This design was run with modified .lib files in place of the original ASAP7 PDK's. Gate delays, capacitances and power were changed (see the excerpt below), so these are not the results of the original ASAP7. The PDK's .lef, .gds and wire RC files are unchanged.

--- src/rtl/irq_pkg.sv ---
// Shared types and helpers for the interrupt requester and the decoder side.
package irq_pkg;

  // Bit N_SRC-1 is the highest-priority source.
  localparam int unsigned N_SRC = 3;

  typedef enum logic [1:0] {
    IDLE,
    PRESENT,
    GAP
  } irq_state_t;

  // One-hot vector of the highest set bit of req; zero when req is zero.
  function automatic logic [N_SRC-1:0] prio_onehot(input logic [N_SRC-1:0] req);
    logic [N_SRC-1:0] res;
    res = '0;
    // Later (higher) bits overwrite earlier ones, leaving only the top set bit.
    for (int i = 0; i < int'(N_SRC); i++) begin
      if (req[i]) begin
        res    = '0;
        res[i] = 1'b1;
      end
    end
    return res;
  endfunction

endpackage

--- src/rtl/irq_priority_pick.sv ---
// Combinational fixed-priority picker: one-hot of the highest requesting source.
module irq_priority_pick
  import irq_pkg::*;
(
  input  logic [N_SRC-1:0] req_i,
  output logic [N_SRC-1:0] sel_o,
  output logic             any_o
);

  // Priority selection and request-present flag.
  always_comb begin
    sel_o = prio_onehot(req_i);
    any_o = |req_i;
  end

endmodule

--- src/rtl/interrupt_requester.sv ---
// Latches interrupt events into a pending vector and presents the highest-priority
// enabled source as a one-hot code over a valid/ready handshake, with a quiet gap
// after every acknowledge.
module interrupt_requester
  import irq_pkg::*;
#(
  parameter int unsigned GAP_CYCLES = 2
) (
  input  logic             clk,
  input  logic             rst,
  input  logic [N_SRC-1:0] src_evt,
  input  logic [N_SRC-1:0] mask,
  input  logic             irq_ready,
  output logic             irq_valid,
  output logic [N_SRC-1:0] sel,
  output logic [N_SRC-1:0] pending,
  output logic             overflow
);

  // $clog2(1) is 0, so a zero gap still gets a one-bit counter.
  localparam int unsigned CntW = (GAP_CYCLES > 0) ? $clog2(GAP_CYCLES + 1) : 1;
  localparam logic [CntW-1:0] GapLoad = CntW'(GAP_CYCLES);
  localparam logic [CntW-1:0] CntOne  = CntW'(1);

  irq_state_t       state_q, state_d;
  logic [N_SRC-1:0] sel_q, sel_d;
  logic             valid_q, valid_d;
  logic [N_SRC-1:0] pend_q, pend_d;
  logic             ovf_q, ovf_d;
  logic [CntW-1:0]  cnt_q, cnt_d;

  logic [N_SRC-1:0] ack_clr;
  logic [N_SRC-1:0] pick_sel;
  logic             pick_any;

  irq_priority_pick u_pick (
    .req_i (pend_q & mask),
    .sel_o (pick_sel),
    .any_o (pick_any)
  );

  // Pending and overflow bookkeeping; a new event on the bit being acked re-arms it.
  always_comb begin
    ack_clr = (valid_q && irq_ready) ? sel_q : '0;
    pend_d  = (pend_q & ~ack_clr) | src_evt;
    ovf_d   = ovf_q | (|(src_evt & pend_q & ~ack_clr));
  end

  // Presentation FSM: pick in IDLE, hold in PRESENT, count down the quiet gap in GAP.
  always_comb begin
    state_d = state_q;
    sel_d   = sel_q;
    valid_d = valid_q;
    cnt_d   = cnt_q;
    unique case (state_q)
      IDLE: begin
        if (pick_any) begin
          sel_d   = pick_sel;
          valid_d = 1'b1;
          state_d = PRESENT;
        end
      end
      PRESENT: begin
        // sel is frozen here; mask and new events only matter at the next pick.
        if (irq_ready) begin
          sel_d   = '0;
          valid_d = 1'b0;
          if (GAP_CYCLES > 0) begin
            state_d = GAP;
            cnt_d   = GapLoad;
          end else begin
            state_d = IDLE;
          end
        end
      end
      GAP: begin
        if (cnt_q <= CntOne) begin
          cnt_d   = '0;
          state_d = IDLE;
        end else begin
          cnt_d = cnt_q - CntOne;
        end
      end
      default: begin
        state_d = IDLE;
        sel_d   = '0;
        valid_d = 1'b0;
        cnt_d   = '0;
      end
    endcase
  end

  // State registers with synchronous reset; reset drops any in-flight request.
  always_ff @(posedge clk) begin
    if (rst) begin
      state_q <= IDLE;
      sel_q   <= '0;
      valid_q <= 1'b0;
      pend_q  <= '0;
      ovf_q   <= 1'b0;
      cnt_q   <= '0;
    end else begin
      state_q <= state_d;
      sel_q   <= sel_d;
      valid_q <= valid_d;
      pend_q  <= pend_d;
      ovf_q   <= ovf_d;
      cnt_q   <= cnt_d;
    end
  end

  assign irq_valid = valid_q;
  assign sel       = sel_q;
  assign pending   = pend_q;
  assign overflow  = ovf_q;

endmodule
--- config.mk ---
export PLATFORM = asap7
export DESIGN_NAME = interrupt_requester
export DESIGN_NICKNAME = d
export VERILOG_FILES = /design/src/rtl/irq_pkg.sv /design/src/rtl/irq_priority_pick.sv /design/src/rtl/interrupt_requester.sv
export SDC_FILE = /design/constraint.sdc
export NUM_CORES = 1
export LEC_CHECK = 0
export BUFFER_PORTS_ARGS = -buffer_cell BUFx2_ASAP7_75t_R
export CAP_MARGIN = 20
export CORE_MARGIN = 1
export CORE_UTILIZATION = 51
export CORNER = TC
export DETAILED_ROUTE_END_ITERATION = 10
export PLACE_DENSITY = 0.88
export SYNTH_ARGS = -nofsm -noshare
export SYNTH_HDL_FRONTEND = slang
export SYNTH_HIERARCHICAL = 1
export SYNTH_MINIMUM_KEEP_SIZE = 0
export SYNTH_SLANG_ARGS = --single-unit
export TC_NLDM_LIB_FILES = /design/modified/asap7sc7p5t_AO_RVT_TT_nldm_211120.lib /design/modified/asap7sc7p5t_INVBUF_RVT_TT_nldm_220122.lib /design/modified/asap7sc7p5t_OA_RVT_TT_nldm_211120.lib /design/modified/asap7sc7p5t_SIMPLE_RVT_TT_nldm_211120.lib /design/modified/asap7sc7p5t_SEQ_RVT_TT_nldm_220123.lib
--- constraint.sdc ---
# times in ps, capacitances in fF
create_clock -name clk -period 251 [get_ports clk]
set_clock_uncertainty 15 [all_clocks]
set_input_delay 50.2 -clock clk [delete_from_list [all_inputs] [get_ports clk]]
set_output_delay 50.2 -clock clk [all_outputs]
set_load 2 [all_outputs]
--- asap7_excerpts/config.mk ---
# Excerpt of asap7/config.mk
# A value set with ?= is a default, which the design's own settings replace.
export DONT_USE_CELLS          = *x1p*_ASAP7* *xp*_ASAP7*
export DONT_USE_CELLS          += SDF* ICG*
export IO_PLACER_H             ?= M4
export IO_PLACER_V             ?= M5
export MIN_ROUTING_LAYER       ?= M2
export MIN_CLK_ROUTING_LAYER   ?= M4
export MAX_ROUTING_LAYER       ?= M7
--- asap7_excerpts/tech.lef ---
# Excerpt of asap7/lef/asap7_tech_1x_201209.lef
LAYER M2
  TYPE ROUTING ;
  DIRECTION HORIZONTAL ;
  WIDTH 0.018 ;
  PITCH 0.045 0.036 ;
END M2
LAYER M3
  TYPE ROUTING ;
  DIRECTION VERTICAL ;
  PITCH 0.036 ;
  WIDTH 0.018 ;
END M3
LAYER M4
  TYPE ROUTING ;
  DIRECTION HORIZONTAL ;
  PITCH 0.048 ;
  WIDTH 0.024 ;
END M4
LAYER M5
  TYPE ROUTING ;
  DIRECTION VERTICAL ;
  PITCH 0.048 ;
  WIDTH 0.024 ;
END M5
LAYER M6
  TYPE ROUTING ;
  DIRECTION HORIZONTAL ;
  PITCH 0.064 ;
  WIDTH 0.032 ;
END M6
LAYER M7
  TYPE ROUTING ;
  DIRECTION VERTICAL ;
  PITCH 0.064 ;
  WIDTH 0.032 ;
  TYPE ROUTING ;
  DIRECTION VERTICAL ;
END M7
# Excerpt of asap7/lef/asap7sc7p5t_28_R_1x_220121a.lef
SITE asap7sc7p5t
  CLASS CORE ;
  SIZE 0.054 BY 0.270 ;
END asap7sc7p5t
--- asap7_excerpts/setRC.tcl ---
# Excerpt of asap7/setRC.tcl
# Resistance in kohm and capacitance in fF, per um of wire. Final timing uses extracted values instead.
set_layer_rc -layer M2 -resistance 4.62311E-02 -capacitance 1.84542E-01
set_layer_rc -layer M3 -resistance 3.63251E-02 -capacitance 1.53955E-01
set_layer_rc -layer M4 -resistance 2.03083E-02 -capacitance 1.89434E-01
set_layer_rc -layer M5 -resistance 1.93005E-02 -capacitance 1.71593E-01
set_layer_rc -layer M6 -resistance 1.18619E-02 -capacitance 1.76146E-01
set_layer_rc -layer M7 -resistance 1.25311E-02 -capacitance 1.47030E-01
set_wire_rc -signal -resistance 3.23151E-02 -capacitance 1.73323E-01
set_wire_rc -clock -resistance 5.13971E-02 -capacitance 1.44549E-01
--- asap7_excerpts/modified/cells.lib ---
/* modified .lib (not the original values) */
/* Excerpt of the modified library that the flow read. It holds, for a selection of cell families,
   the type with the most total area after synthesis (run 1). Some cells of the worst setup path
   after layout (run 1) are included. Delay tables are given for some arcs of that path, cut to the
   rows and columns near its slews and loads. Further tables are examples, with their first few
   index points only. Units and nominal conditions, the same in each file, are given once. Other
   cells, attributes and tables are omitted. */
/* /design/modified/asap7sc7p5t_AO_RVT_TT_nldm_211120.lib (modified) */
library (asap7sc7p5t_AO_RVT_TT_nldm_211120) {
  delay_model : table_lookup;
  capacitive_load_unit (1,ff);
  leakage_power_unit : "1pW";
  time_unit : "1ps";
  voltage_unit : "1V";
  input_threshold_pct_fall : 50;
  input_threshold_pct_rise : 50;
  nom_voltage : 0.7;
  output_threshold_pct_fall : 50;
  output_threshold_pct_rise : 50;
  slew_lower_threshold_pct_fall : 10;
  slew_lower_threshold_pct_rise : 10;
  slew_upper_threshold_pct_fall : 90;
  slew_upper_threshold_pct_rise : 90;
  lu_table_template (delay_template_7x7_x1) {
    variable_1 : input_net_transition;
    variable_2 : total_output_net_capacitance;
  }
  cell (AO21x1_ASAP7_75t_R) {
    area : 0.08748;
    leakage_power () {
      value : 95.8531;
    }
    pin (Y) {
      direction : output;
      function : "(A1 * A2) + (B)";
      max_capacitance : 46.08;
    }
    pin (A1) {
      direction : input;
      capacitance : 0.639429;
    }
    pin (A2) {
      direction : input;
      capacitance : 0.655523;
    }
    pin (B) {
      direction : input;
      capacitance : 0.656348;
    }
  }
  cell (AOI21x1_ASAP7_75t_R) {
    area : 0.11664;
    pin (Y) {
      direction : output;
      function : "(!A1 * !B) + (!A2 * !B)";
      max_capacitance : 23.04;
      timing () {
        related_pin : "A2";
        timing_sense : negative_unate;
        timing_type : combinational;
        cell_rise (delay_template_7x7_x1) {
          index_1 ("10, 20, 40");
          index_2 ("0.36, 0.72");
          values ( \
            "11.3276, 12.9034", \
            "13.8407, 15.6691", \
            "17.3985, 19.6208" \
          );
        }
      }
    }
    pin (A1) {
      direction : input;
      capacitance : 1.2794;
    }
    pin (A2) {
      direction : input;
      capacitance : 1.10778;
    }
    pin (B) {
      direction : input;
      capacitance : 1.30453;
    }
  }
}
/* /design/modified/asap7sc7p5t_INVBUF_RVT_TT_nldm_220122.lib (modified) */
library (asap7sc7p5t_INVBUF_RVT_TT_nldm_211120) {
  lu_table_template (delay_template_7x7_x1) {
    variable_1 : input_net_transition;
    variable_2 : total_output_net_capacitance;
  }
  power_lut_template (power_template_7x7_x1) {
    variable_1 : input_transition_time;
    variable_2 : total_output_net_capacitance;
  }
  cell (BUFx2_ASAP7_75t_R) {
    area : 0.0729;
    leakage_power () {
      value : 77.7628;
    }
    pin (Y) {
      direction : output;
      function : "A";
      max_capacitance : 92.16;
      timing () {
        related_pin : "A";
        timing_sense : positive_unate;
        timing_type : combinational;
        cell_rise (delay_template_7x7_x1) {
          index_1 ("5, 10");
          index_2 ("1.44, 2.88, 5.76");
          values ( \
            "12.5115, 14.9611, 19.3753", \
            "13.8249, 16.223, 20.7181" \
          );
        }
      }
    }
    pin (A) {
      direction : input;
      capacitance : 0.667849;
    }
  }
  cell (INVx1_ASAP7_75t_R) {
    area : 0.04374;
    leakage_power () {
      value : 33.7648;
    }
    pin (Y) {
      direction : output;
      function : "!A";
      max_capacitance : 46.08;
      timing () {
        related_pin : "A";
        timing_sense : negative_unate;
        timing_type : combinational;
        cell_fall (delay_template_7x7_x1) {
          index_1 ("5, 10, 20");
          index_2 ("2.88, 5.76");
          values ( \
            "8.2392, 14.1269", \
            "9.34718, 15.214", \
            "11.5931, 17.4491" \
          );
        }
      }
      internal_power () {
        related_pin : "A";
        rise_power (power_template_7x7_x1) {
          index_1 ("5, 10, 20");
          index_2 ("0.72, 1.44, 2.88");
          values ( \
            "0.116713, 0.119767, 0.12183", \
            "0.111588, 0.114468, 0.115351", \
            "0.10979, 0.111612, 0.115232" \
          );
        }
      }
    }
    pin (A) {
      direction : input;
      capacitance : 0.793508;
    }
  }
}
/* /design/modified/asap7sc7p5t_OA_RVT_TT_nldm_211120.lib (modified) */
library (asap7sc7p5t_OA_RVT_TT_nldm_211120) {
  lu_table_template (delay_template_7x7_x1) {
    variable_1 : input_net_transition;
    variable_2 : total_output_net_capacitance;
  }
  cell (OA21x2_ASAP7_75t_R) {
    area : 0.10206;
    leakage_power () {
      value : 156.483;
    }
    pin (Y) {
      direction : output;
      function : "(A1 * B) + (A2 * B)";
      max_capacitance : 92.16;
      timing () {
        related_pin : "A1";
        timing_sense : positive_unate;
        timing_type : combinational;
        cell_rise (delay_template_7x7_x1) {
          index_1 ("5, 10");
          index_2 ("1.44, 2.88");
          values ( \
            "22.0866, 25.9483", \
            "23.6792, 27.5382" \
          );
        }
      }
    }
    pin (A1) {
      direction : input;
      capacitance : 0.64898;
    }
    pin (A2) {
      direction : input;
      capacitance : 0.684322;
    }
    pin (B) {
      direction : input;
      capacitance : 0.670005;
    }
  }
}
/* /design/modified/asap7sc7p5t_SIMPLE_RVT_TT_nldm_211120.lib (modified) */
library (asap7sc7p5t_SIMPLE_RVT_TT_nldm_211120) {
  lu_table_template (delay_template_7x7_x1) {
    variable_1 : input_net_transition;
    variable_2 : total_output_net_capacitance;
  }
  power_lut_template (power_template_7x7_x1) {
    variable_1 : input_transition_time;
    variable_2 : total_output_net_capacitance;
  }
  cell (AND2x2_ASAP7_75t_R) {
    area : 0.08748;
    leakage_power () {
      value : 62.9101;
    }
    pin (Y) {
      direction : output;
      function : "(A * B)";
      max_capacitance : 92.16;
      timing () {
        related_pin : "A";
        timing_sense : positive_unate;
        timing_type : combinational;
        cell_fall (delay_template_7x7_x1) {
          index_1 ("10, 20");
          index_2 ("2.88, 5.76, 11.52");
          values ( \
            "18.7153, 22.6464, 30.0015", \
            "21.3986, 25.3564, 32.6655" \
          );
        }
      }
      internal_power () {
        related_pin : "B";
        rise_power (power_template_7x7_x1) {
          index_1 ("5, 10");
          index_2 ("1.44, 2.88");
          values ( \
            "0.145331, 0.15191", \
            "0.142523, 0.149031" \
          );
        }
      }
    }
    pin (A) {
      direction : input;
      capacitance : 0.691156;
    }
    pin (B) {
      direction : input;
      capacitance : 0.75264;
    }
  }
  cell (AND3x1_ASAP7_75t_R) {
    area : 0.08748;
    pin (Y) {
      direction : output;
      function : "(A * B * C)";
      max_capacitance : 46.08;
      timing () {
        related_pin : "C";
        timing_sense : positive_unate;
        timing_type : combinational;
        cell_fall (delay_template_7x7_x1) {
          index_1 ("20, 40");
          index_2 ("1.44, 2.88, 5.76");
          values ( \
            "17.3818, 21.0862, 28.197", \
            "21.5811, 25.3801, 32.5142" \
          );
        }
      }
    }
    pin (A) {
      direction : input;
      capacitance : 0.84335;
    }
    pin (B) {
      direction : input;
      capacitance : 0.790811;
    }
    pin (C) {
      direction : input;
      capacitance : 0.789775;
    }
  }
  cell (NAND2x1_ASAP7_75t_R) {
    area : 0.08748;
    leakage_power () {
      value : 50.1795;
    }
    pin (Y) {
      direction : output;
      function : "(!A) + (!B)";
      max_capacitance : 46.08;
      timing () {
        related_pin : "A";
        timing_sense : negative_unate;
        timing_type : combinational;
        cell_rise (delay_template_7x7_x1) {
          index_1 ("5, 10");
          index_2 ("0.72, 1.44");
          values ( \
            "8.92431, 11.4735", \
            "10.3995, 13.0324" \
          );
        }
      }
    }
    pin (A) {
      direction : input;
      capacitance : 1.50508;
    }
    pin (B) {
      direction : input;
      capacitance : 1.5053;
    }
  }
  cell (NOR2x1_ASAP7_75t_R) {
    area : 0.08748;
    leakage_power () {
      value : 44.3139;
    }
    pin (Y) {
      direction : output;
      function : "(!A * !B)";
      max_capacitance : 46.08;
      timing () {
        related_pin : "A";
        timing_sense : negative_unate;
        timing_type : combinational;
        cell_rise (delay_template_7x7_x1) {
          index_1 ("5, 10");
          index_2 ("0.72, 1.44, 2.88");
          values ( \
            "10.7305, 13.9744, 20.3647", \
            "12.469, 15.7384, 22.162" \
          );
        }
      }
    }
    pin (A) {
      direction : input;
      capacitance : 1.21165;
    }
    pin (B) {
      direction : input;
      capacitance : 1.23079;
    }
  }
  cell (OR3x1_ASAP7_75t_R) {
    area : 0.08748;
    leakage_power () {
      value : 85.9443;
    }
    pin (Y) {
      direction : output;
      function : "(A) + (B) + (C)";
      max_capacitance : 46.08;
      timing () {
        related_pin : "B";
        timing_sense : positive_unate;
        timing_type : combinational;
        cell_fall (delay_template_7x7_x1) {
          index_1 ("10, 20, 40");
          index_2 ("0.72, 1.44, 2.88");
          values ( \
            "32.2848, 36.3365, 43.0462", \
            "34.9917, 39.0451, 45.751", \
            "40.0544, 44.1572, 50.9181" \
          );
        }
      }
    }
    pin (A) {
      direction : input;
      capacitance : 0.656575;
    }
    pin (B) {
      direction : input;
      capacitance : 0.613899;
    }
    pin (C) {
      direction : input;
      capacitance : 0.614216;
    }
  }
}
/* /design/modified/asap7sc7p5t_SEQ_RVT_TT_nldm_220123.lib (modified) */
library (asap7sc7p5t_SEQ_RVT_TT_nldm_220123) {
  lu_table_template (delay_template_7x7) {
    variable_1 : input_net_transition;
    variable_2 : total_output_net_capacitance;
  }
  power_lut_template (passive_power_template_7x1) {
    variable_1 : input_transition_time;
  }
  cell (DFFHQNx1_ASAP7_75t_R) {
    area : 0.2916;
    leakage_power () {
      value : 124.058;
    }
    pin (QN) {
      direction : output;
      function : "IQN";
      max_capacitance : 46.08;
      timing () {
        related_pin : "CLK";
        timing_sense : non_unate;
        timing_type : rising_edge;
        cell_rise (delay_template_7x7) {
          index_1 ("10, 20");
          index_2 ("0.72, 1.44, 2.88");
          values ( \
            "33.5418, 36.9079, 42.3852", \
            "35.79, 39.1571, 44.6338" \
          );
        }
      }
    }
    pin (CLK) {
      direction : input;
      capacitance : 0.560188;
      internal_power () {
        when : "(!D * !QN)";
        fall_power (passive_power_template_7x1) {
          index_1 ("5, 10");
          values ( \
            "0.516453, 0.513365" \
          );
        }
      }
    }
    pin (D) {
      direction : input;
      capacitance : 0.65941;
    }
    ff (IQN,IQNN) {
      clocked_on : "CLK";
      next_state : "!D";
    }
  }
}
Results with the modified .lib:
After elaboration in Yosys (flattened, before gate mapping). Index checks and enable logic that the tools add are counted.

Bits in registers: 12. Logic and storage cells: 45.

$add $sub $neg: 1. Order comparisons: 1. Equality and inequality tests: 5. Multiplexer cells: 16. Bitwise operators: 9. Reduce and logical (&&, ||, !) cells: 7.

Operator list (count): $and 3x3->3 (4); $mux 3 (4); $pmux 2 s3 (2); $mux 2 (5); $pmux 3 s3 (1); $ne 2x2->1 const B (3); $reduce_and 3->1 (2); $reduce_or 3->1 (2); $mux 1 (3); $not 3->3 (1); $or 3x3->3 (1); $pmux 1 s3 (1); $eq 2x1->1 const B (1); $eq 2x2->1 const B (1); $le 2x1->1 const B (1); $logic_not 2->1 (1); $not 1->1 (2); $reduce_and 2->1 (1); $sub 2x1->2 const B (1); $logic_and 1x1->1 (1); $or 1x1->1 (1).

Longest topological paths before layout. Gate-level depths: netlist (run 1).

Word-level depth: 6. Mapped depth: 7.

By module. Netlist (run 1), hierarchy kept.

Modules (own cells, without submodules): interrupt_requester (instances 1, cells each 69, area each 8.092 sq um); irq_priority_pick (instances 1, cells each 6, area each 0.423 sq um).

Least setup slack after synthesis (run 1). Ideal clock, no wire load.

Path kind: input -> register. Start: input port mask[1]. End: register sel_q[0] (netlist: sel[0]). Data arrival time: 189.2 ps. Data required time: 221.5 ps. Slack: 32.3 ps. Stages on the path: 5. Path buffers: 0. Cells stage by stage: AND2x2 -> OR3x1 -> AND3x1 -> OR3x1 -> AOI21x1.

Elaborated cells between the ends (all ways): 8. Those cells by class: eq/ne: 1; mux: 4; bitwise: 1; reduce/logical: 2.

RTL lines: start, declared (line interrupt_requester.sv:12) `input logic [N_SRC-1:0] mask,`; $and 3x3->3 (line interrupt_requester.sv:37) `.req_i (pend_q & mask),`; $reduce_or 3->1 (line irq_priority_pick.sv:13) `any_o = |req_i;`; named net pick_any (line interrupt_requester.sv:34) `logic pick_any;`; $ne 2x2->1 (no line); $reduce_and 3->1 (no line); end signal, assigned (line interrupt_requester.sv:104) `sel_q <= sel_d;`; end, declared (line interrupt_requester.sv:26) `logic [N_SRC-1:0] sel_q, sel_d;`.

The timed path passes the listed nets, and every way through them passes these cells. The select of a mux whose other input is x is not followed. A chain may end at the register's enable or synchronous reset.

Worst setup path in the final report (run 1).
Start: register pend_q[2] (netlist: pending[2]). End: register sel_q[2] (netlist: sel[2]).

Cells in the longest elaborated chain, start to end: 4. Elaborated cells between the ends (all ways): 7. Those cells by class: eq/ne: 1; mux: 3; bitwise: 1; reduce/logical: 2.

RTL lines: start, declared (line interrupt_requester.sv:28) `logic [N_SRC-1:0] pend_q, pend_d;`; start signal, assigned (line interrupt_requester.sv:106) `pend_q <= pend_d;`; $and 3x3->3 (line interrupt_requester.sv:37); $reduce_or 3->1 (line irq_priority_pick.sv:13); named net pick_any (line interrupt_requester.sv:34); $ne 2x2->1 (no line); $reduce_and 3->1 (no line).

The timed path passes the listed nets, and every way through them passes these cells. The select of a mux whose other input is x is not followed.

Use of the excerpt's cells after synthesis (run 1).
Instances and area: DFFHQNx1 (count 12, area 3.499 sq um); AND2x2 (count 12, area 1.050 sq um); INVx1 (count 16, area 0.700 sq um); OR3x1 (count 7, area 0.612 sq um); AND3x1 (count 6, area 0.525 sq um); AO21x1 (count 6, area 0.525 sq um); OA21x2 (count 5, area 0.510 sq um); AOI21x1 (count 3, area 0.350 sq um); NAND2x1 (count 3, area 0.262 sq um); NOR2x1 (count 1, area 0.087 sq um); BUFx2 (count 1, area 0.073 sq um); other types (3) (count 3, area 0.321 sq um); total (count 75, area 8.515 sq um).

Worst setup path after layout (run 1), arc by arc. With extracted wires. A load is pins plus wire; the timer also models wire resistance, so a delay can differ from the table's value at that load.

Path kind: register -> register. Launch clock arrival: 31.6 ps.

Arc by arc: DFFHQNx1 (timing arc CLK->QN, transitions rise->rise, wire delay to the input 0.0 ps, slew at the input 19.5 ps, load capacitance 0.98 fF, arc delay 36.9 ps, arrival at the output 68.5 ps); INVx1 (timing arc A->Y, transitions rise->fall, wire delay to the input 0.1 ps, slew at the input 13.9 ps, load capacitance 3.00 fF, arc delay 10.3 ps, arrival at the output 78.9 ps); AND2x2 (timing arc A->Y, transitions fall->fall, wire delay to the input 0.4 ps, slew at the input 15.2 ps, load capacitance 3.27 fF, arc delay 20.6 ps, arrival at the output 99.8 ps); OR3x1 (timing arc B->Y, transitions fall->fall, wire delay to the input 0.1 ps, slew at the input 12.2 ps, load capacitance 1.66 fF, arc delay 37.9 ps, arrival at the output 137.9 ps); AND3x1 (timing arc C->Y, transitions fall->fall, wire delay to the input 0.1 ps, slew at the input 21.0 ps, load capacitance 3.82 fF, arc delay 23.4 ps, arrival at the output 161.4 ps); OR3x1 (timing arc B->Y, transitions fall->fall, wire delay to the input 0.3 ps, slew at the input 22.8 ps, load capacitance 1.28 fF, arc delay 38.8 ps, arrival at the output 200.5 ps); AOI21x1 (timing arc A2->Y, transitions fall->rise, wire delay to the input 0.2 ps, slew at the input 18.0 ps, load capacitance 0.71 fF, arc delay 15.1 ps, arrival at the output 215.7 ps).

Data arrival time: 215.8 ps. Data required time: 258.3 ps. Slack: 42.5 ps.

Results with the modified .lib:
==> results of run 1 <==
## placed cells by master (no fill, tap or decap)
cell / instances
NOR2x1: 1
INVx1: 16
INVx2: 1
BUFx8: 1
AND2x2: 12
BUFx3: 1
AO21x1: 6
NAND2x1: 3
OA211x2: 1
DFFHQNx1: 12
AO221x1: 1
AOI21x1: 3
OR3x1: 7
BUFx2: 19
AND3x1: 6
OA21x2: 5
## cell type report
class,count,area [um2]
fill,99,4.403
multi-input combinational,45,4.184
clock buffer,4,0.3937
sequential,12,3.499
timing repair buffer,17,1.254
inverter,17,0.7582
tap,28,0.8165
## per-stage QoR
stage / std cells / instance area (um2) / hold WS, ps / util [%]
finish: 123 / 10.91 / 20.65 / 71.24
global route: 123 / 10.91 / 19.79 / 71.24
CTS: 123 / 10.91 / 20.34 / 71.24
detailed placement: 119 / 10.51 / 36.74 / 68.67
global placement: 119 / 10.51 / 35.96 / 68.67
floorplan: 75 / 8.515 / 32.80 / -
## routing by layer
metal	track usage (%)	share of wire (%)
M3	10.43	45
M7	0	0
M5	4.490	6.7
M6	0	0
M4	4.486	12
M2	10.58	36
## cells by family (layout without fill, tap and decap cells)
| family | after synthesis | after routing |
|---|---|---|
| AND/OR/NAND/NOR | 29 | 29 |
| flip-flops | 12 | 12 |
| AO/OA/AOI/OAI | 16 | 16 |
| buffers and inverters | 18 | 38 |
## where the power goes
| group | total, mW | leakage (nW) | switching [mW] | internal [mW] |
|---|---|---|---|---|
| combinational | 0.0254 | 3.97 | 0.0155 | 0.00993 |
| sequential | 0.0583 | 1.45 | 0.00334 | 0.0549 |
| clock | 0.0358 | 0.253 | 0.0222 | 0.0136 |
## worst max-delay path: cells and delay by family (launching register included)
family                 cells  cell delay [ps]
buffers and inverters      1               10
AO/OA/AOI/OAI              1               15
flip-flops                 1               37
AND/OR/NAND/NOR            4              121
## flip-flops by register name, summed over array words and instances (netlist names)
signal,cells
pending,3
sel,3
cnt_q,2
state_q,2
irq_valid,1
overflow,1
## worst paths after layout
check | cells past startpoint | slack (ps) | end | start
setup / recovery | 6 | 42 | sel[2] | pending[2]
hold / removal | 2 | 21 | sel[2] | rst
setup reg to reg | 6 | 42 | sel[2] | pending[2]
hold reg to reg | 1 | 37 | state_q[0] | state_q[1]
==> results.py, run 1 <==
metrics = {
    "min_path": {
        "hold_class": "in -> reg",
    },
    "yosys": {
        "syn_area_um2": 8.515,
        "syn_inst": 75,
        "synth_comb_area_leader": "simple AND/OR/NAND/NOR gates",
        "synth_area_leaders": "DFFHQNx1, AND2x2, INVx1, OR3x1, AND3x1",
        "synth.most_common_cell": "INVx1",
        "synth_compound_area_share_pct": 19.35,
        "syn_area_per_cell_um2": 0.1135,
        "synthFlopType": "DFFHQNx1",
        "yosys.area.top_type": "DFFHQNx1",
        "yosys.area_share.adder_pct": 0,
        "syn-num-nets": 84,
        "synth-simple-area-share_pct": 29.79,
        "ys_seq_area_share_pct": 41.10,
        "ys_ff_latch": 12,
        "synth_async_sr_flop_share_pct": 0,
        "synth.distinct_cells": 14,
        "synth_xor_area_share_pct": 0,
        "synthTopCellsByCount": "INVx1, AND2x2, DFFHQNx1, OR3x1",
        "yosys_warnings": 33,
        "synth_top_area_share_pct": 41.10,
    },
    "global_routing": {
        "grt_pass1_vias": 658,
        "grt_max_degree": 9,
        "overflow": 0,
        "grt_pass1_wl_um": 255,
        "grt.total_usage_pct": 5.983,
    },
    "timing": {
        "slew_viol_final": 0,
        "setup_tns_ps": 0,
        "slew_headroom_pct": 87.20,
        "final.period_utilization_pct": 83.07,
        "setup_slack_ps": 42.49,
        "max_freq_mhz": 4796,
        "rsz0062_at_grt": "false",
        "worst_pin_slew_ps": 40.97,
        "fin_crit_ps": 208.5,
        "finalHoldViolCount": 0,
        "setup_viol": 0,
    },
    "pwr": {
        "ir_drop_mv": 2.718,
        "p_per_area_nw_per_um2": 10960,
        "p_leak_nw": 5.678,
        "fin_total_pwr_uw": 119.5,
    },
    "routing": {
        "drt-total-wl_um": 149,
        "drt_iter0_markers": 11,
        "dr_wl_m3_um": 67,
        "wl_per_cell_um": 1.211,
        "dr_total_vias": 654,
        "drc": 0,
        "final_antenna_net_count": 0,
        "via_per_inst": 5.317,
        "dr.pass1.iters": 2,
        "drt-m2-wl_um": 53,
        "wl_m4_um": 18,
    },
    "placed_design": {
        "gp_congestion": 0.5034,
        "dpl.hpwl_um": 124.6,
        "io_buffers": 16,
        "place_ws_ps": 27.78,
    },
    "floorplan": {
        "die_area_um2": 37.04,
        "die_y_um": 6.086,
        "num_io_pins": 17,
        "core_um2": 15.31,
        "row_count": 14,
        "die_x_um": 6.086,
        "start_util_pct": 55.62,
    },
    "clocking": {
        "clock_latency_ps": 32,
        "cts_root_buf": "BUFx2",
        "cts.sinks": 12,
        "htreeDepth": 1,
        "cts_resized": 0,
        "postCtsSetupBuffers": 0,
        "cts_tree": "done",
        "cts_buffer_depth": 2,
        "cts_hold_buf": 0,
        "cts_buffers": 3,
        "clk_transition_reported_paths_ps": 19,
    },
    "final_layout": {
        "layout-drive-gt1-share_pct": 42.11,
        "area_delta_synth_final_pct": 28.08,
        "diodes": 0,
        "final_nets": 105,
    },
    "run": {
        "maxCapViolations": 0,
    },
    "worst_setup_path": {
        "cp-start-kind": "flip-flop",
        "critPathCaptureType": "flip-flop",
        "critical_path_class": "reg -> reg",
        "cpMostUsedCell": "OR3x1",
        "required_ps": 258,
        "critPathMaxFanout": 5,
        "critPathArrivalTime_ps": 216,
        "max_stage_delay_ps": 39,
        "cp_slowest_cell": "OR3x1",
        "path_cells": "INVx1 -> AND2x2 -> OR3x1 -> AND3x1 -> OR3x1 -> AOI21x1",
    },
    "run_status": {
        "status": "completed",
    },
}
No activity file was read; power rests on OpenSTA's default activity.
==> run 2: changes to the inputs <==
- ABC_AREA: not set -> 1
- CORE_UTILIZATION: 51 -> 47
- PLACE_DENSITY: 0.88 -> 0.84
- clock period: 251 -> 190 ps (I/O delays scaled with it)
Results with the modified .lib:
==> run 2 against run 1 <==
Non-clock buffer count unchanged. Total power grew 32%. Synthesized cell count is 16% higher. Critical path depth grew 1. Clock power about the same. Combinational power rose by 69%. First-iteration DRC count shrank 100%. Highest routed layer unchanged.
==> results.py, run 2 <==
metrics = {
    "worst_setup_path": {
        "crit_path_start": "pending[1]",
        "critPathMaxFanout": 4,
        "reg2regPathDepth": 7,
        "critPathArrivalTime_ps": 190,
        "required_ps": 195,
        "setup.worst_path.end": "sel[1]",
        "r2r_end": "sel[1]",
        "critPathCaptureType": "flip-flop",
        "reg2reg_from": "pending[1]",
        "cp-start-kind": "flip-flop",
        "r2r_slack_ps": 5,
        "critical_path_class": "reg -> reg",
    },
    "clocking": {
        "clock_latency_ps": 31,
        "postCtsSetupBuffers": 0,
        "cts_tree": "done",
        "cts_buffer_depth": 2,
        "cts_buffers": 3,
        "cts_resized": 0,
        "cts_root_buf": "BUFx2",
        "htreeDepth": 1,
        "cts_hold_buf": 0,
        "clk_transition_reported_paths_ps": 18,
        "cts.sinks": 12,
    },
    "final_layout": {
        "diodes": 0,
        "multiInputGateArea_um2": 4.957,
        "final_common_cell": "INVx1",
        "area_delta_synth_final_pct": 22.97,
        "fin_util_pct": 61.76,
        "design_area_um2": 12.10,
        "layout_common_cells": "INVx1, BUFx2, AND2x2, DFFHQNx1, AOI21x1",
        "layout-drive-gt1-share_pct": 42.86,
        "final_nets": 116,
        "ff_latch_area_um2": 3.499,
        "fill_cells": 96,
    },
    "routing": {
        "drt_iter0_markers": 0,
        "dr_total_vias": 717,
        "final_antenna_net_count": 0,
        "drt-total-wl_um": 151,
        "dr.pass1.iters": 1,
        "via_per_inst": 5.234,
        "drc": 0,
        "wl_per_cell_um": 1.102,
    },
    "placed_design": {
        "gp_congestion": 0.4724,
        "postPlaceCellArea_um2": 11.88,
        "dpl.hpwl_um": 130.1,
        "place_ws_ps": 4.039,
        "io_buffers": 16,
    },
    "yosys": {
        "synthTopCellsByCount": "INVx1, AND2x2, DFFHQNx1, AOI21x1, OAI21x1",
        "syn_area_um2": 9.841,
        "syn_inst": 87,
        "synth_async_sr_flop_share_pct": 0,
        "yosys_warnings": 33,
        "yosys.area.top_type": "DFFHQNx1",
        "synth_top_area_share_pct": 35.56,
        "synthFlopType": "DFFHQNx1",
        "synth.most_common_cell": "INVx1",
        "syn-num-nets": 96,
        "synth_area_leaders": "DFFHQNx1, AOI21x1, AND2x2, OAI21x1, INVx1",
        "ys_seq_area_share_pct": 35.56,
        "ys_ff_latch": 12,
        "synth.distinct_cells": 17,
        "syn_area_per_cell_um2": 0.1131,
    },
    "global_routing": {
        "grt.total_usage_pct": 4.922,
        "grt_max_degree": 11,
        "grt_pass1_wl_um": 258,
        "overflow": 0,
        "grt_pass1_vias": 700,
    },
    "run": {
        "maxCapViolations": 0,
    },
    "pwr": {
        "p_leak_nw": 6.055,
        "p_per_area_nw_per_um2": 13050,
        "ir_drop_mv": 4.378,
        "fin_total_pwr_uw": 157.9,
    },
    "run_status": {
        "status": "completed",
    },
    "timing": {
        "slew_headroom_pct": 81.37,
        "rsz0062_at_grt": "true",
        "final.period_utilization_pct": 97.47,
        "fin_crit_ps": 185.2,
        "finalHoldViolCount": 0,
        "setup_viol": 0,
        "setup_slack_ps": 4.808,
        "worst_pin_slew_ps": 59.62,
        "slew_viol_final": 0,
        "whs_ps": 10.01,
        "max_freq_mhz": 5400,
    },
    "floorplan": {
        "start_util_pct": 50.22,
        "core_um2": 19.60,
        "row_count": 16,
        "die_area_um2": 43.23,
        "die_y_um": 6.575,
        "num_io_pins": 17,
        "die_x_um": 6.575,
    },
    "min_path": {
        "hold_class": "in -> reg",
    },
}
-- run 2: cell types whose count changed in the layout (fill, tap and decap cells not counted), moves of 3 or more --
cell	before	now
OAI21x1	0	8
INVx1	16	20
INVx2	1	5
OR3x1	7	0
AOI21x1	3	10
AND3x1	6	3
-- run 2: kinds of logic (layout without fill, tap and decap cells) --
kind of cell | count (synthesis) | after routing | share of synthesized area [%]
buf+inv | 28 | 46 | 14.07
simple gates | 22 | 22 | 22.37
flops | 12 | 12 | 35.56
compound gates | 25 | 25 | 28.00
-- run 2: final cells by class --
type,instances,share of cell area [%]
clock buffers,3,1.807
inverters,26,10.24
multi-input cells,47,40.96
flip-flops and latches,12,28.92
well taps,32,7.711
repair buffers,17,10.36
-- run 2: metrics by stage --
stage | instances | setup TNS [ps]
finish | 137 | 0
global route | 137 | -1.665
CTS | 137 | 0
detailed placement | 134 | 0
global placement | 134 | 0
floorplan | 87 | 0
-- run 2: metal layers --
metal,GRT usage [%],up-vias,wire (um)
M1,-,301,-
M2,10.03,365,60
M3,8.009,35,61
M4,2.277,16,15
M5,4.361,0,13
M6,0,0,0
M7,0,-,0
-- run 2: where the power goes --
part	internal, mW	switching [mW]	total, mW
logic	0.0142	0.0287	0.0429
clock network	0.00874	0.0268	0.0355
registers	0.0737	0.00576	0.0795
-- run 2: critical path, stage by stage (launching register included) --
cell and delay [ps]:
DFFHQNx1 41, INVx1 9, AND2x2 18, INVx2 7, NAND3x1 13, AOI21x1 34
OAI21x1 19, AOI21x1 16
-- run 2: worst min-delay path by stage --
| stage | startpoint | end | slack, ps | cells after the start |
|---|---|---|---|---|
| 6_report | src_evt[0] | pending[0] | 10 | 3 |
| 5_1_grt | src_evt[0] | pending[0] | 10 | 3 |
| 2_1_floorplan | src_evt[0] | pending[0] | 30 | 2 |
| 4_1_cts | src_evt[0] | pending[0] | 10 | 3 |
| 3_3_place_gp | sel[1] | sel[1] | 36 | 3 |
| 3_5_place_dp | sel[1] | sel[1] | 36 | 3 |
==> run 3: changes to the inputs <==
- clock period: 190 -> 170 ps (I/O delays scaled with it)
Results with the modified .lib:
==> run 3 against run 2 <==
The run now ends with setup timing unresolved. Critical path depth is 1 higher. Register-to-register slack worse by 9 ps. Worst hold slack worse by 5.2 ps. First-iteration DRC count grew 4. Die area is the same. Final cell count rose by 6.6%. Cell area rose by 14%. Routed wire length grew 18%. Combinational power rose by 41%. Largest power group unchanged.
==> results.py, run 3 (same netlist as run 2, synthesis figures left out) <==
metrics = {
    "run_status": {
        "status": "complete, but fails checks",
        "violations": "setup timing",
    },
    "clocking": {
        "clk_transition_reported_paths_ps": 20,
        "cts_buffers": 3,
        "clock_latency_ps": 32,
        "cts.sinks": 12,
        "cts_hold_buf": 0,
        "htreeDepth": 1,
        "cts_buffer_depth": 2,
        "cts_root_buf": "BUFx2",
        "cts_tree": "done",
    },
    "worst_setup_path": {
        "r2r_slack_ps": -4,
        "cp-start-kind": "flip-flop",
        "critical_path_class": "reg -> reg",
        "required_ps": 176,
        "cp_slowest_cell": "DFFHQNx1",
        "critPathBufInv": 3,
        "critPathCaptureType": "flip-flop",
        "max_stage_delay_ps": 43,
        "critPathArrivalTime_ps": 180,
        "path_cells": "INVx2 -> AND2x4 -> INVx3 -> NAND3x2 -> AND3x4 -> AND2x4 -> INVx2 -> AOI21x1",
        "critPathMaxFanout": 4,
        "reg2regPathDepth": 8,
        "cp.depth": 8,
        "cpLargestDelayFamily": "simple AND/OR/NAND/NOR gates",
    },
    "min_path": {
        "hold_class": "in -> reg",
        "holdPathStages": 3,
    },
    "timing": {
        "final.period_utilization_pct": 102.4,
        "finalHoldViolCount": 0,
        "setup_viol": 4,
        "fin_crit_ps": 174.1,
        "rsz0062_at_grt": "true",
        "max_freq_mhz": 5743,
        "setup_slack_ps": -4.132,
        "slew_viol_final": 0,
        "worst_pin_slew_ps": 53.37,
        "slew_headroom_pct": 83.32,
    },
    "run": {
        "maxCapViolations": 0,
    },
    "floorplan": {
        "num_io_pins": 17,
        "die_area_um2": 43.23,
        "die_y_um": 6.575,
        "start_util_pct": 50.22,
        "core_um2": 19.60,
        "row_count": 16,
        "die_x_um": 6.575,
    },
    "pwr": {
        "ir_drop_mv": 4.988,
        "p_leak_nw": 7.596,
        "p_per_area_nw_per_um2": 14660,
    },
    "global_routing": {
        "grt_pass1_vias": 736,
        "grt.total_usage_pct": 5.743,
        "overflow": 0,
        "grt_pass1_wl_um": 300,
        "grt_max_degree": 11,
    },
    "routing": {
        "drt-total-wl_um": 178,
        "dr.pass1.iters": 2,
        "wl_per_cell_um": 1.219,
        "dr_total_vias": 786,
        "via_per_inst": 5.384,
        "drt_iter0_markers": 4,
        "final_antenna_net_count": 0,
        "drc": 0,
    },
    "final_layout": {
        "layout-drive-gt1-share_pct": 55.26,
        "final_common_cell": "BUFx2",
        "fin_util_pct": 70.54,
        "diodes": 0,
        "area_delta_synth_final_pct": 40.45,
        "design_area_um2": 13.82,
        "fill_cells": 107,
        "layout_common_cells": "BUFx2, INVx1, DFFHQNx1",
        "final_nets": 124,
    },
    "placed_design": {
        "gp_congestion": 0.5082,
        "io_buffers": 16,
        "dpl.hpwl_um": 137.5,
        "postPlaceCellArea_um2": 12.51,
    },
}
-- run 3: layer usage --
layer | vias up | global-route usage (%) | routed length [um]
M3 | 43 | 10.48 | 80
M1 | 317 | - | -
M2 | 416 | 11.84 | 68
M5 | 0 | 3.245 | 8
M7 | - | 0 | 0
M4 | 10 | 2.772 | 20
M6 | 0 | 0 | 0
-- run 3: final timing paths --
kind	start	to
setup / recovery	pending[2]	sel[1]
hold / removal	src_evt[2]	pending[2]
setup reg to reg	pending[2]	sel[1]
hold reg to reg	sel[1]	sel[1]
-- run 3: per-stage QoR --
stage               power (mW)  cells  hold WS [ps]  setup TNS (ps)  worst slack [ps]
floorplan               0.1316     87         25.64          -28.77            -7.218
global placement        0.1436    138         35.83          -33.83            -9.876
detailed placement      0.1445    138         37.66          -44.12            -11.76
CTS                     0.2004    144         4.797          -19.20            -5.271
global route            0.2089    146         4.528          -33.59            -7.285
finish                  0.2027    146         4.852          -9.986            -4.132
-- run 3: repair_timing --
item / in CTS / in global routing
resized for setup: 9 / 7
endpoints found under the setup margin: 4 / 5
pin swaps: 7 / 7
setup buffers: 2 / 2
-- run 3: power breakdown --
part / switching [mW] / internal, mW / leakage (nW) / total, mW
Sequential: 0.00684 / 0.0822 / 1.46 / 0.0891
Clock: 0.0332 / 0.0201 / 0.253 / 0.0533
Combinational: 0.0385 / 0.0218 / 5.89 / 0.0603
-- run 3: tightest hold or removal path: cells and delay by family --
kind / cells / cell delay, ps
AO/OA/AOI/OAI: 1 / 10
buffers and inverters: 2 / 17
-- run 3: cell type report --
cell class | instances | area, um2 | area share, %
timing repair buffer | 25 | 2.143 | 15.51
clock buffer | 4 | 0.3937 | 2.848
sequential | 12 | 3.499 | 25.32
tap | 32 | 0.9331 | 6.751
multi-input combinational | 47 | 5.438 | 39.35
inverter | 26 | 1.414 | 10.23
